$ cat src/rtl/ahb_periph_bridge_if.sv
// AHB-Lite subordinate-side signal bundle for ahb_periph_bridge.
// The master modport is the interconnect view; the slave modport is the bridge view.
interface ahb_periph_bridge_if #(
  parameter int DATA_WIDTH = 32,
  parameter int ADDR_WIDTH = 32
);
  logic                  hsel;
  logic [ADDR_WIDTH-1:0] haddr;
  logic [1:0]            htrans;
  logic                  hwrite;
  logic [2:0]            hsize;
  logic [DATA_WIDTH-1:0] hwdata;
  logic                  hready;
  logic [DATA_WIDTH-1:0] hrdata;
  logic                  hreadyout;
  logic                  hresp;

  modport master (
    output hsel, haddr, htrans, hwrite, hsize, hwdata, hready,
    input  hrdata, hreadyout, hresp
  );

  modport slave (
    input  hsel, haddr, htrans, hwrite, hsize, hwdata, hready,
    output hrdata, hreadyout, hresp
  );
endinterface

$ cat src/rtl/ahb_periph_bridge.sv
// AHB-Lite to simple peripheral register protocol bridge.
// Handles peripheral wait states, write errors, stuck reads (timeout) and
// unsupported transfers, and produces the two-cycle AHB ERROR response.
module ahb_periph_bridge #(
  parameter int DATA_WIDTH = 32,
  parameter int ADDR_WIDTH = 32,
  parameter int TIMEOUT    = 16
) (
  input  logic                  clk,
  input  logic                  rst,
  ahb_periph_bridge_if.slave    bus,
  output logic                  rd_en,
  output logic                  wr_en,
  output logic [ADDR_WIDTH-1:0] address,
  output logic [DATA_WIDTH-1:0] wr_data,
  input  logic [DATA_WIDTH-1:0] rd_data,
  input  logic                  ready,
  input  logic                  error
);

  localparam int CW = $clog2(TIMEOUT + 1);
  localparam logic [CW-1:0] TIMEOUT_C = CW'(TIMEOUT);

  typedef enum logic [2:0] {
    S_IDLE, S_WR, S_WCHK, S_RD, S_RDONE, S_ERR1, S_ERR2
  } state_t;

  state_t                state_q, state_d;
  logic [CW-1:0]         wait_cnt_q;
  logic [ADDR_WIDTH-1:0] addr_q;
  logic [DATA_WIDTH-1:0] hrdata_q;
  logic                  hreadyout_c;
  logic                  hresp_c;
  logic                  take;
  logic                  unsupported;
  logic                  unused_htrans0;

  // Only htrans[1] distinguishes a real transfer from IDLE/BUSY.
  assign unused_htrans0 = bus.htrans[0];

  assign unsupported = (bus.hsize != 3'b010) || (bus.haddr[1:0] != 2'b00);

  // Next-state and output decode; completion cycles may accept the next address phase.
  always_comb begin
    // NOTE: every output gets a default first so no path leaves it unassigned (no latches).
    state_d     = state_q;
    hreadyout_c = 1'b1;
    hresp_c     = 1'b0;
    rd_en       = 1'b0;
    wr_en       = 1'b0;
    take        = 1'b0;
    unique case (state_q)
      S_IDLE:  ;
      S_WR: begin
        wr_en       = 1'b1;
        hreadyout_c = 1'b0;
        state_d     = S_WCHK;
      end
      S_WCHK: begin
        if (error) begin
          hreadyout_c = 1'b0;
          state_d     = S_ERR1;
        end
      end
      S_RD: begin
        rd_en       = 1'b1;
        hreadyout_c = 1'b0;
        if (ready)                                 state_d = S_RDONE;
        else if (wait_cnt_q + CW'(1) == TIMEOUT_C) state_d = S_ERR1;
      end
      S_RDONE: ;
      S_ERR1: begin
        hreadyout_c = 1'b0;
        hresp_c     = 1'b1;
        state_d     = S_ERR2;
      end
      S_ERR2:  hresp_c = 1'b1;
      default: state_d = S_IDLE;
    endcase
    // hreadyout_c=1 marks a completion cycle (IDLE, WCHK-ok, RDONE, ERR2).
    if (hreadyout_c) begin
      if (bus.hsel && bus.hready && bus.htrans[1]) begin
        take = 1'b1;
        if (unsupported)     state_d = S_ERR1;
        else if (bus.hwrite) state_d = S_WR;
        else                 state_d = S_RD;
      end else begin
        state_d = S_IDLE;
      end
    end
  end

  // State, latched address, read-wait counter and read-data register.
  always_ff @(posedge clk) begin
    // NOTE: sequential state uses non-blocking assignments so all registers update together.
    if (rst) begin
      state_q    <= S_IDLE;
      wait_cnt_q <= '0;
      addr_q     <= '0;
      hrdata_q   <= '0;
    end else begin
      state_q <= state_d;
      if (take) begin
        addr_q     <= bus.haddr;
        wait_cnt_q <= '0;
      end else if (state_q == S_RD && !ready) begin
        wait_cnt_q <= wait_cnt_q + CW'(1);
      end
      if (state_q == S_RD && ready) hrdata_q <= rd_data;
    end
  end

  assign address       = addr_q;
  assign wr_data       = wr_en ? bus.hwdata : '0;
  assign bus.hrdata    = hrdata_q;
  assign bus.hreadyout = hreadyout_c;
  assign bus.hresp     = hresp_c;

endmodule

$ cat src/flat_wrapper.sv
// flat-port wrapper written by rule: the top's interface ports become plain ports
module ahb_periph_bridge_flat 
#(
  parameter int DATA_WIDTH = 32,
  parameter int ADDR_WIDTH = 32,
  parameter int TIMEOUT    = 16
)
  (clk, rst, rd_en, wr_en, address, wr_data, rd_data, ready, error, bus_hsel, bus_haddr, bus_htrans, bus_hwrite, bus_hsize, bus_hwdata, bus_hready, bus_hrdata, bus_hreadyout, bus_hresp);
  ahb_periph_bridge_if #(.DATA_WIDTH(DATA_WIDTH), .ADDR_WIDTH(ADDR_WIDTH)) bus_i ();
  input  logic clk;
  input  logic rst;
  output logic rd_en;
  output logic wr_en;
  output logic [ADDR_WIDTH-1:0] address;
  output logic [DATA_WIDTH-1:0] wr_data;
  input  logic [DATA_WIDTH-1:0] rd_data;
  input  logic ready;
  input  logic error;
  input wire logic [$bits(bus_i.hsel)-1:0] bus_hsel;
  input wire logic [$bits(bus_i.haddr)-1:0] bus_haddr;
  input wire logic [$bits(bus_i.htrans)-1:0] bus_htrans;
  input wire logic [$bits(bus_i.hwrite)-1:0] bus_hwrite;
  input wire logic [$bits(bus_i.hsize)-1:0] bus_hsize;
  input wire logic [$bits(bus_i.hwdata)-1:0] bus_hwdata;
  input wire logic [$bits(bus_i.hready)-1:0] bus_hready;
  output wire logic [$bits(bus_i.hrdata)-1:0] bus_hrdata;
  output wire logic [$bits(bus_i.hreadyout)-1:0] bus_hreadyout;
  output wire logic [$bits(bus_i.hresp)-1:0] bus_hresp;
  assign bus_i.hsel = bus_hsel;
  assign bus_i.haddr = bus_haddr;
  assign bus_i.htrans = bus_htrans;
  assign bus_i.hwrite = bus_hwrite;
  assign bus_i.hsize = bus_hsize;
  assign bus_i.hwdata = bus_hwdata;
  assign bus_i.hready = bus_hready;
  assign bus_hrdata = bus_i.hrdata;
  assign bus_hreadyout = bus_i.hreadyout;
  assign bus_hresp = bus_i.hresp;
  ahb_periph_bridge #(.DATA_WIDTH(DATA_WIDTH), .ADDR_WIDTH(ADDR_WIDTH), .TIMEOUT(TIMEOUT)) u_core (.clk(clk), .rst(rst), .bus(bus_i), .rd_en(rd_en), .wr_en(wr_en), .address(address), .wr_data(wr_data), .rd_data(rd_data), .ready(ready), .error(error));
endmodule
$ cat config.mk
export PLATFORM = asap7
export DESIGN_NAME = ahb_periph_bridge_flat
export DESIGN_NICKNAME = d
export VERILOG_FILES = /design/src/rtl/ahb_periph_bridge_if.sv /design/src/rtl/ahb_periph_bridge.sv /design/src/flat_wrapper.sv
export SDC_FILE = /design/constraint.sdc
export NUM_CORES = 1
export LEC_CHECK = 0
export ABC_AREA = 1
export BUFFER_PORTS_ARGS = -buffer_cell BUFx2_ASAP7_75t_R
export CAP_MARGIN = 15
export CORE_MARGIN = 1
export CORE_UTILIZATION = 35
export CORNER = BC
export CTS_CLUSTER_SIZE = 10
export DETAILED_ROUTE_END_ITERATION = 12
export PLACE_DENSITY = 0.64
export SLEW_MARGIN = 20
export SYNTH_ARGS = -nofsm -noshare
export SYNTH_HDL_FRONTEND = slang
export SYNTH_SLANG_ARGS = --single-unit
export TNS_END_PERCENT = 100
$ cat constraint.sdc
# times in ps, capacitances in fF
create_clock -name clk -period 160 [get_ports clk]
set_input_delay 32 -clock clk [delete_from_list [all_inputs] [get_ports clk]]
set_output_delay 32 -clock clk [all_outputs]
set_load 0.5 [all_outputs]
# [Yosys cells after proc, flatten, opt, wreduce, memory -nomap -nowiden]
# Index checks and enable logic that the tools add are counted.
[word_totals] register_bits=72 input_bits=108 output_inout_bits=100 wordCells=45
[classes] n_addsub=1 eq_ne=11 mux=16 n_reduce_logical=13
[op_table] cell="32-bit 2-to-1 mux" n=1
[op_table] cell="3-bit 2-to-1 mux" n=6
[op_table] cell="3-bit case mux with 5 select lines" n=1
[op_table] cell="3-bit == test (second input constant)" n=3
[op_table] cell="3-bit by 2-bit == test with 1-bit output (second input constant)" n=2
[op_table] cell="1-bit 2-to-1 mux" n=6
[op_table] cell="3-bit OR reduction" n=2
[op_table] cell="5-bit by 1-bit adder with 5-bit output (second input constant)" n=1
[op_table] cell="5-bit == test (second input constant)" n=1
[op_table] cell="1-bit logical AND" n=4
[op_table] cell="4-bit by 3-bit inequality test with 1-bit output (second input constant)" n=1
[op_table] cell="2-bit OR reduction" n=2
[op_table] cell="3-bit by 1-bit == test with 1-bit output (second input constant)" n=1
[op_table] cell="3-bit logical NOT" n=1
[op_table] cell="3-bit by 2-bit inequality test with 1-bit output (second input constant)" n=1
[op_table] cell="3-bit inequality test (second input constant)" n=1
[op_table] cell="3-bit AND reduction" n=1
[op_table] cell="2-bit 2-to-1 mux" n=1
[op_table] cell="2-bit by 1-bit inequality test with 1-bit output (second input constant)" n=1
[op_table] cell="1-bit case mux with 2 select lines" n=1
[op_table] cell="2-bit nonzero test" n=1
[op_table] cell="1-bit logical NOT" n=1
[op_table] cell="1-bit logical OR" n=1

# [Logic depth before layout (Yosys ltp)]
# Gate-level depths: netlist (run 1).
[depth] ltp_word=6 mapped_depth=9 depth_no_buf=7

# [Worst setup path after synthesis (run 1)]
# OpenSTA, ideal clock, no wires.
[synth_timing] path_kind="register -> register" start="reg u_core.state_q[2]" end="reg u_core.state_q[0]" setup_time_ps=13.9 t_arrival_ps=167.2 required_ps=146.1 slack_ps=-21.0 path_stages_with_launch=8 path_buffers=1 synth_period_minus_slack_ps=181.0 cell_sequence="DFFHQNx1 > INVx1 > NOR2x1 > NOR2x1 > AOI21x1 > BUFx6f > OAI21x1 > AOI21x1"
[synth_between] elab_chain_len=5 elab_cells_between_ends=16 cone_classes="eq/ne: 9; mux: 3; reduce/logical: 4"
[synth_lines] item="start, declared" line="ahb_periph_bridge.sv:28" text="state_t state_q, state_d;"
[synth_lines] item="start signal, assigned" line="ahb_periph_bridge.sv:102" text="state_q <= state_d;"
[synth_lines] item="3-bit by 1-bit == test with 1-bit output (tied with other cells)" line="ahb_periph_bridge.sv:52" text="unique case (state_q)"
[synth_lines] item="3-bit OR reduction (no source line)"
[synth_lines] item="1-bit case mux with 2 select lines" line="ahb_periph_bridge.sv:52"
[synth_lines] item="4-bit by 3-bit inequality test with 1-bit output (no source line) (tied with other cells)"
[synth_lines] item="3-bit AND reduction (no source line)"
# Parallel ways exist; a longest one is shown, timed or not.
# A chain may end at the register's enable or synchronous reset.

# [Worst setup path in the final report (run 1)]
[layout_timing] start="reg u_core.state_q[2]" end="out wr_data[23]"
[layout_between] elab_chain_len=3
[layout_lines] item="3-bit by 1-bit == test with 1-bit output" line="ahb_periph_bridge.sv:52"
[layout_lines] item="1-bit 2-to-1 mux" line="ahb_periph_bridge.sv:52"
[layout_lines] item="32-bit 2-to-1 mux" line="ahb_periph_bridge.sv:114" text="assign wr_data = wr_en ? bus.hwdata : '0;"
[layout_lines] item="end, declared" line="flat_wrapper.sv:15" text="output logic [DATA_WIDTH-1:0] wr_data;"
# Every way passes these cells.

==> metrics, run 1 <==
run status=finished with violations; failing checks=negative setup slack; Sink Count=slightly above 70; startpoint type of the worst setup path=flip-flop; clock transition at the register clock pins on the worst setup and hold paths after CTS=approximately 17 ps; total global routing overflow=0; routed wl M3=between 600 and 700 um; number of standard-cell rows in the floorplan=46; CTS tree=built; Top-Level Pins=approximately 210; share of final-layout standard cells stronger than drive strength 1=0.587; area growth from synthesis to layout=54.9%; Die X-Extent=14.7 um; Hold Path Class=primary input to flip-flop; distinct cell type count after synthesis=24; startpoint of the worst hold path=bus_haddr[9]; largest clock skew in the final design=2.14 ps; delay of the slowest critical-path stage=a little over 50 ps; post-synthesis cell area=56.2 um2; WL/cell=roughly 1.8 um; Worst setup EP type=primary output; most frequent standard cell in the layout excluding fill and tap cells=BUFx2; core occupancy in the finished layout=0.555; DRC violation count after routing=0; M4 wire len=187 um; post-synthesis sequential element count=72; ant diodes=0; Hold Path Stages=3; number of instances in the synthesized netlist=about 430; sequential share of the synthesized area=0.373; proportion of register bits with asynchronous set or reset after synthesis=0; static leakage=63.7 nW; first drt pass iteration count=4; number of buffer and inverter stages on the critical path=2; initial standard-cell utilization of the core=0.358; total routing usage reported by global routing=0.0845; most common flop cell mapped by yosys=DFFHQNx1; worst slew pin tran=63.0 ps; Final Wtd Congestion=~0.56; Power Density=roughly 16,000 nW/um2; hold violation count in the final report=0; synthesized area per cell=between 0.1 and 0.15 um2; class of the most critical setup path=flip-flop to primary output; FF-to-FF End=u_core.address[26]$_SDFFE_PP0P_; Max transition margin=0.803; Die Y=between 10 and 15 um; maximum number of pins on one net before global-route repair=22; Final Total Pwr=~1.4 mW; Reg2Reg Launch Point=u_core.state_q[1]$_SDFFE_PP0P_; number of max-cap violations=0; area of the core=approximately 160 um2; worst hold path endpoint=u_core.address[9]$_SDFFE_PP0P_; largest vdd supply drop=roughly 5.8 mV; setup repair after global routing missed its margin=yes; kind of cell adding the most delay to the critical path=flip-flops; fin worst setup slack=-49.6 ps; Final setup violation count=between 100 and 150; routed via count divided by cell count=between 5 and 6; global-route wire length before repair=roughly 2.3 mm; Critical Path RT=~130 ps; Ys Warns=1; signal arrival time at the worst endpoint=~180 ps; final critical path time including I/O delays and setup=between 200 and 250 ps; total half-perimeter wirelength after legalization and detailed placement=about 1.1 mm; cell-by-cell listing of the critical path=NAND2x2, NOR2x2, BUFx6f, AND2x2, BUFx2; biggest fanout along the worst timing path=7; total wirelength of the detailed-routed design=approximately 1.5 mm; routed length on M2=roughly 550 um; count of routing violations after the opening detailed-route iteration=76; via count of the first global-routing pass=about 4,900; total number of vias=around 4,800; # nets final=approximately 840; die footprint=between 200 and 250 um2; number of H-tree branching levels=3; TritonCTS Buffers=9; Max Transition Viols Final=0; r2r worst-path depth=11; maximum root-to-sink buffer count=2; remaining antenna violation count=0; most frequent cells in the layout=247 x BUFx2, 73 x INVx1, 73 x AOI21x1, 70 x DFFHQNx1, 36 x OAI21x1; PortBufs=206; net count after synthesis=between 500 and 600; Clk Tree Root Cell=BUFx4; internal reg-to-reg setup slack=-36 ps; Clk Latency, worst-skew pair=46 ps; final worst path period share=1.31; highest clock rate=about 4800 MHz; Critical Path Slowest Stage Cell=DFFHQNx2
-- per-layer routing --
metal	GRT usage	part of all wire	vias up
M1	-	-	1958
M5	0.0326	0.067	0
M3	0.157	0.43	315
M2	0.175	0.37	2387
M4	0.0510	0.13	115
M6	0	0	0
M7	0	0	-
-- layout make-up --
type | instances | area, um2
Clock buffer | 14 | 1.49
Inverter | 78 | 3.54
Sequential cell | 72 | 21.0
Clock inverter | 2 | 0.146
Tap cell | 92 | 2.68
Fill cell | 761 | 69.9
Multi-Input combinational cell | 251 | 30.7
Timing Repair Buffer | 316 | 27.4
-- worst max path at each step --
stage          cells after the start                      startpoint  slack (ps)                         endpoint
5_1_grt                            5  u_core.state_q[2]$_SDFFE_PP0P_         -59                      wr_data[14]
2_1_floorplan                      7  u_core.state_q[1]$_SDFFE_PP0P_         -14   u_core.state_q[0]$_SDFFE_PP0P_
3_5_place_dp                       7  u_core.state_q[1]$_SDFFE_PP0P_         -14  u_core.address[22]$_SDFFE_PP0P_
6_report                           5  u_core.state_q[2]$_SDFFE_PP0P_         -50                      wr_data[23]
4_1_cts                            5  u_core.state_q[2]$_SDFFE_PP0P_         -50                      wr_data[30]
3_3_place_gp                       7  u_core.state_q[1]$_SDFFE_PP0P_         -13  u_core.address[21]$_SDFFE_PP0P_
-- metrics by stage --
step	hold WS [ps]	TNS (ps)	cells	setup WS, ps	cell area (um2)
2_1_floorplan	37.6	-722	433	-14.4	56.8
3_3_place_gp	42.9	-703	739	-13.0	75.1
3_5_place_dp	43.2	-756	739	-14.3	75.1
4_1_cts	0.508	-3607	812	-50.2	85.8
5_1_grt	0.0114	-4761	825	-58.6	87.1
6_report	2.54	-3979	825	-49.6	87.1
-- worst reg2reg max path, stage by stage, from the launching register on --
cell,delay (ps)
DFFHQNx2,48
BUFx6f,18
INVx6,8
BUFx6f,14
NAND3x2,9
BUFx3,15
INVx2,6
AOI21x1,12
BUFx6f,19
BUFx12f,16
OAI21x1,11
AOI21x1,10
-- cells in the mapped netlist (all sizes together), types with 3 or more instances --
library cell  number  area (um2)
AND2              32        2.80
AND3               3       0.262
AO21               3       0.277
AOI21             73        8.51
BUF               33        3.25
DFFHQN            72        21.0
INV               78        3.47
NAND2             12        1.17
NAND3             35        5.61
NOR2              19        1.72
OA21              32        3.27
OAI21             36        4.20
-- registers in the layout (all words and copies together), names as in the netlist --
register / cells
u_core.wait_cnt_q: 5
u_core.address: 32
u_core.bus.hrdata: 32
u_core.state_q: 3
-- power by group --
part | switching, mW | total [mW] | internal [mW] | leakage (nW)
Sequential | 0.00389 | 0.696 | 0.692 | 11.9
Clock | 0.242 | 0.463 | 0.221 | 1.23
Combinational | 0.131 | 0.273 | 0.142 | 50.5
Total | 0.377 | 1.43 | 1.05 | 63.7
-- kinds of logic after synthesis --
logic type | Yosys count | synth area share
flops | 72 | 0.373
compound gates | 144 | 0.289
simple gates | 103 | 0.209
xor+xnor | 3 | 0.00856
buf+inv | 111 | 0.120
-- repair_timing --
item | CTS | global route
setup buffers | 12 | 5
gates resized for setup | 82 | 8
endpoints found under the setup margin | 108 | 108
endpoints found under the hold margin | 32 | 10
pin swaps | 45 | 8
cloned | 13 | 0
hold buffers | 32 | 10
Power figures use the tool's default switching activity.
==> run 2, diff against run 1 <==
Settings changed: CORE_UTILIZATION 35 to 44, PLACE_DENSITY 0.64 to 0.77.
==> run 2 against run 1 <==
  * The flow still finishes with violations (negative setup slack)
  * Register-to-register slack gained 4 ps
  * Setup slack lost 4.7 ps
  * Final area shrank 1.4%
  * Die area shrank 18%
  * Sequential share of layout area grew 0.35 points
  * Fmax shrank 2.2%
  * Sequential cell count is the same
  * Largest power group unchanged
==> metrics, run 2 (synthesized netlist as in run 1, its figures left out) <==
TritonCTS Buffers=9; Hold Path Class=primary input to flip-flop; DRC violation count after routing=0; most frequent cell on the critical path=BUFx6f; Max transition margin=0.788; # nets final=about 840; total half-perimeter wirelength after legalization and detailed placement=around 1.1 mm; Final Wtd Congestion=around 0.55; Sink Count=just over 70; number of fill cells=between 600 and 700; total wirelength of the detailed-routed design=1.42 mm; total global routing overflow=0; Max Transition Viols Final=0; area of the core=around 120 um2; first drt pass iteration count=4; Top-Level Pins=roughly 210; Worst setup EP type=primary output; Critical Path Slowest Stage Cell=DFFHQNx2; die footprint=177 um2; number of max-cap violations=0; biggest fanout along the worst timing path=2; Final setup violation count=108; ant diodes=0; routed via count divided by cell count=just under 6; static leakage=62.2 nW; count of routing violations after the opening detailed-route iteration=between 70 and 80; via count of the first global-routing pass=approximately 5,000; class of the most critical setup path=flip-flop to primary output; Die X-Extent=between 10 and 15 um; highest clock rate=around 4700 MHz; WL/cell=about 1.7 um; cell-by-cell listing of the critical path=BUFx6f, BUFx6f, NAND2x2, NAND2x2, OAI21x1, BUFx6f, BUFx6f; largest vdd supply drop=~13 mV; most frequent cells in the layout=257 x BUFx2, 74 x INVx1, 73 x AOI21x1, 70 x DFFHQNx1, 36 x OAI21x1; setup tns final=-3764 ps; worst slew pin tran=~68 ps; final critical path time including I/O delays and setup=214 ps; Final Total Pwr=1.65 mW; signal arrival time at the worst endpoint=182 ps; setup repair after global routing missed its margin=yes; run status=finished with violations; area growth from synthesis to layout=52.6%; largest clock skew in the final design=around 2.9 ps; global-route wire length before repair=around 2.2 mm; maximum number of pins on one net before global-route repair=23; total number of vias=a little under 5,000; most frequent standard cell in the layout excluding fill and tap cells=BUFx2; CTS tree=built; final worst path period share=1.34; fin worst setup slack=-54.3 ps; kind of cell adding the most delay to the critical path=buffers and inverters; remaining antenna violation count=0; Critical Path RT=about 130 ps; number of buffer and inverter stages on the critical path=4; PortBufs=206; number of H-tree branching levels=3; number of standard-cell rows in the floorplan=41; hold violation count in the final report=0; share of final-layout standard cells stronger than drive strength 1=0.572; maximum root-to-sink buffer count=2; Clk Latency, worst-skew pair=approximately 47 ps; delay of the slowest critical-path stage=47 ps; failing checks=negative setup slack; initial standard-cell utilization of the core=0.452; clock transition at the register clock pins on the worst setup and hold paths after CTS=just over 20 ps; total routing usage reported by global routing=0.0965; Clk Tree Root Cell=BUFx4; startpoint type of the worst setup path=flip-flop; Power Density=between 15,000 and 20,000 nW/um2; Die Y=~13 um
==> run 2: cell types whose count changed in the layout (fill, tap and decap cells not counted), sizes merged <==
| cell | change |
|---|---|
| BUF | +3 |
| INV | +2 |
==> run 2: cell type report <==
| cell class | count | area [um2] | share of cell area |
|---|---|---|---|
| Tap cell | 82 | 2.39 | 0.0279 |
| Multi-Input combinational cell | 251 | 29.1 | 0.339 |
| Sequential cell | 72 | 21.0 | 0.245 |
| Clock buffer | 12 | 2.23 | 0.0260 |
| Timing Repair Buffer | 321 | 27.1 | 0.316 |
| Inverter | 78 | 3.56 | 0.0415 |
| Clock inverter | 4 | 0.423 | 0.00493 |
==> run 2: through the flow <==
step | hold WS, ps | std cells | setup WS (ps) | area [um2] | utilization
floorplan | 37.6 | 433 | -14.4 | 56.8 | -
global placement | 42.9 | 730 | -8.74 | 75.2 | 0.605
detailed placement | 43.6 | 730 | -9.87 | 75.2 | 0.605
CTS | 0.0635 | 800 | -52.7 | 83.6 | 0.672
global route | 0.0261 | 820 | -61.2 | 85.8 | 0.690
finish | 1.11 | 820 | -54.3 | 85.8 | 0.690
==> run 2: worst paths after layout <==
| path | from | end | slack, ps | cells past startpoint |
|---|---|---|---|---|
| worst max-delay path | u_core.state_q[1]$_SDFFE_PP0P_ | bus_hreadyout | -54 | 7 |
| worst min-delay path | bus_haddr[20] | u_core.address[20]$_SDFFE_PP0P_ | 1 | 3 |
| worst max register to register | u_core.state_q[1]$_SDFFE_PP0P_ | u_core.bus.hrdata[16]$_SDFFE_PP0P_ | -32 | 10 |
| worst min register to register | u_core.address[16]$_SDFFE_PP0P_ | u_core.address[16]$_SDFFE_PP0P_ | 43 | 3 |
==> run 2: worst reg2reg max path, stage delays in order (launching register included) <==
cell	delay (ps)
DFFHQNx2	48
BUFx6f	18
INVx6	8
NAND2x2	8
BUFx3	15
NOR2x2	8
BUFx6f	15
NAND2x2	14
BUFx6f	21
AOI21x1	11
OA21x2	18
==> run 2: per-layer routing <==
metal / GRT usage / wire length [um] / up-vias
M1: - / - / 1977
M2: 0.195 / 485 / 2453
M3: 0.185 / 659 / 326
M4: 0.0548 / 178 / 120
M5: 0.0431 / 100 / 2
M6: 0 / 1 / 0
M7: 0 / 0 / -
==> run 2: timing repair <==
item,4_1_cts,5_1_grt
gates resized for setup,36,18
setup buffers,11,4
cloned,8,1
setup endpoints to repair,91,108
endpoints found under the hold margin,35,17
pin swaps,11,33
hold buffers,35,17
==> run 2: where the power goes <==
group,total [mW],internal [mW],switching (mW)
logic,0.265,0.141,0.124
clock network,0.691,0.404,0.288
registers,0.694,0.690,0.00374
==> run 3, diff against run 2 <==
Settings changed: REMOVE_ABC_BUFFERS set to 1.
==> run 3 against run 2 <==
  * The run still ends with negative setup slack unresolved
  * Wire length is 4.1% higher
  * Core utilization grew 1.4 points
  * Sequential share of layout area decreased by 0.47 points
  * Global-route usage rose by 0.32 points
  * Sequential power hardly changed
  * Fmax decreased by 1.1%
  * Clock skew shrank 0.51 ps
  * Setup slack lost 2.4 ps
  * First-iteration DRC count shrank 39%
  * Critical path type unchanged
  * Largest power group unchanged
==> metrics, run 3 (synthesized netlist as in run 1, its figures left out) <==
area of the core=about 120 um2; maximum number of pins on one net before global-route repair=20; combined area of the multi-input logic cells=between 20 and 30 um2; Die Y=between 10 and 15 um; biggest fanout along the worst timing path=3; failing checks=negative setup slack; largest clock skew in the final design=~2.4 ps; TritonCTS Buffers=9; most frequent standard cell in the layout excluding fill and tap cells=BUFx2; setup tns final=-3880 ps; final critical path time including I/O delays and setup=217 ps; startpoint type of the worst setup path=flip-flop; Worst setup EP type=primary output; class of the most critical setup path=flip-flop to primary output; share of final-layout standard cells stronger than drive strength 1=0.575; via count of the first global-routing pass=4,939; ant diodes=0; total number of vias=4,978; final worst path period share=1.35; run status=finished with violations; die footprint=177 um2; hold violation count in the final report=0; number of H-tree branching levels=3; Critical Path Slowest Stage Cell=DFFHQNx2; Hold Path Stages=3; worst slew pin tran=about 41 ps; PortBufs=approximately 210; Max transition margin=0.873; number of fill cells=580; most frequent cell on the critical path=BUFx6f; number of standard-cell rows in the floorplan=slightly above 40; total half-perimeter wirelength after legalization and detailed placement=between 1 and 1.5 mm; signal arrival time at the worst endpoint=between 150 and 200 ps; fin worst setup slack=-56.8 ps; Hold Path Class=primary input to flip-flop; Die X-Extent=approximately 13 um; placed standard-cell area=around 76 um2; total routing usage reported by global routing=0.0997; Non-Filler Cell Area, Final=approximately 88 um2; most frequent cells in the layout=234 x BUFx2, 75 x INVx1, 73 x AOI21x1, 70 x DFFHQNx1, 44 x BUFx6f; Max Transition Viols Final=0; Top-Level Pins=roughly 210; cell-by-cell listing of the critical path=BUFx6f, BUFx6f, NAND2x2, NAND2x2, OAI21x1, BUFx6f, BUFx6f; WL/cell=roughly 1.8 um; CTS tree=built; Final setup violation count=107; Critical Path RT=around 130 ps; global-route wire length before repair=2.29 mm; total wirelength of the detailed-routed design=roughly 1.5 mm; area growth from synthesis to layout=55.7%; maximum root-to-sink buffer count=2; highest clock rate=4610 MHz; # nets final=between 800 and 900; static leakage=around 65 nW; initial standard-cell utilization of the core=0.452; routed via count divided by cell count=about 6.0; setup repair after global routing missed its margin=yes; combined flip-flop and latch cell area=about 21 um2; Final Wtd Congestion=about 0.56; Power Density=approximately 17,000 nW/um2; largest vdd supply drop=8.88 mV; delay of the slowest critical-path stage=a little under 50 ps; total global routing overflow=0; Clk Tree Root Cell=BUFx4; DRC violation count after routing=0; count of routing violations after the opening detailed-route iteration=between 40 and 50; first drt pass iteration count=2; clock transition at the register clock pins on the worst setup and hold paths after CTS=21 ps; r2r worst-path depth=10; number of max-cap violations=0; remaining antenna violation count=0; Sink Count=just over 70; Clk Latency, worst-skew pair=about 46 ps
run 3: cell count changes in the layout (fill, tap and decap cells not counted), moves of 12 or more:
cell	before	now
AND2x2	32	19
BUFx2	257	234
BUFx6f	26	44
AND2x4	0	13
BUFx3	30	42
run 3: path summary, 6_finish.rpt:
kind | from | endpoint | slack, ps
worst max-delay path | u_core.state_q[1]$_SDFFE_PP0P_ | bus_hreadyout | -57
worst min-delay path | bus_haddr[10] | u_core.address[10]$_SDFFE_PP0P_ | 1
worst max register to register | u_core.state_q[1]$_SDFFE_PP0P_ | u_core.bus.hrdata[16]$_SDFFE_PP0P_ | -37
worst min register to register | u_core.address[16]$_SDFFE_PP0P_ | u_core.address[16]$_SDFFE_PP0P_ | 43
run 3: what timing repair did:
item,4_1_cts,5_1_grt
pin swaps,59,11
gates resized for setup,72,31
endpoints found under the hold margin,34,12
hold buffers,34,12
setup endpoints to repair,107,107
setup buffers,18,3
gates cloned,12,0
run 3: metal layers:
layer  up-vias  GRT usage  wire length, um
M1        1988          -                -
M2        2564      0.195              515
M3         330      0.190              665
M4          94     0.0662              216
M5           2     0.0427               85
M6           0          0                0
M7           -          0                0
run 3: stage by stage:
step | util | total power, mW | hold slack, ps | cells | setup WS [ps]
after floorplan | - | 0.804 | 26.7 | 400 | -190
after detailed placement | 0.610 | 0.940 | 43.4 | 735 | -17.1
after global routing | 0.704 | 1.56 | -0.00504 | 825 | -62.8
final | 0.704 | 1.53 | 1.17 | 825 | -56.8
after CTS | 0.689 | 1.52 | 0.211 | 814 | -52.5
after global placement | 0.610 | 0.938 | 43.2 | 735 | -14.9
run 3: worst max-delay path: cells and delay by family, from the launching register on:
family	cells	cell delay, ps
buffers and inverters	4	58
DFF	1	49
and+or+nand+nor	2	16
AOI/OAI and AO/OA	1	13
run 3: area by class of cell:
| cell class | count | area share |
|---|---|---|
| inverters | 78 | 0.0402 |
| multi-input cells | 251 | 0.341 |
| well taps | 82 | 0.0273 |
| repair buffers | 326 | 0.325 |
| clock inverters | 4 | 0.00650 |
| clock buffers | 12 | 0.0195 |
| flip-flops and latches | 72 | 0.240 |
run 3: power by group:
group          total [mW]  internal, mW  switching, mW
Sequential          0.695         0.691        0.00399
Combinational       0.275         0.147          0.128
Clock               0.558         0.291          0.267
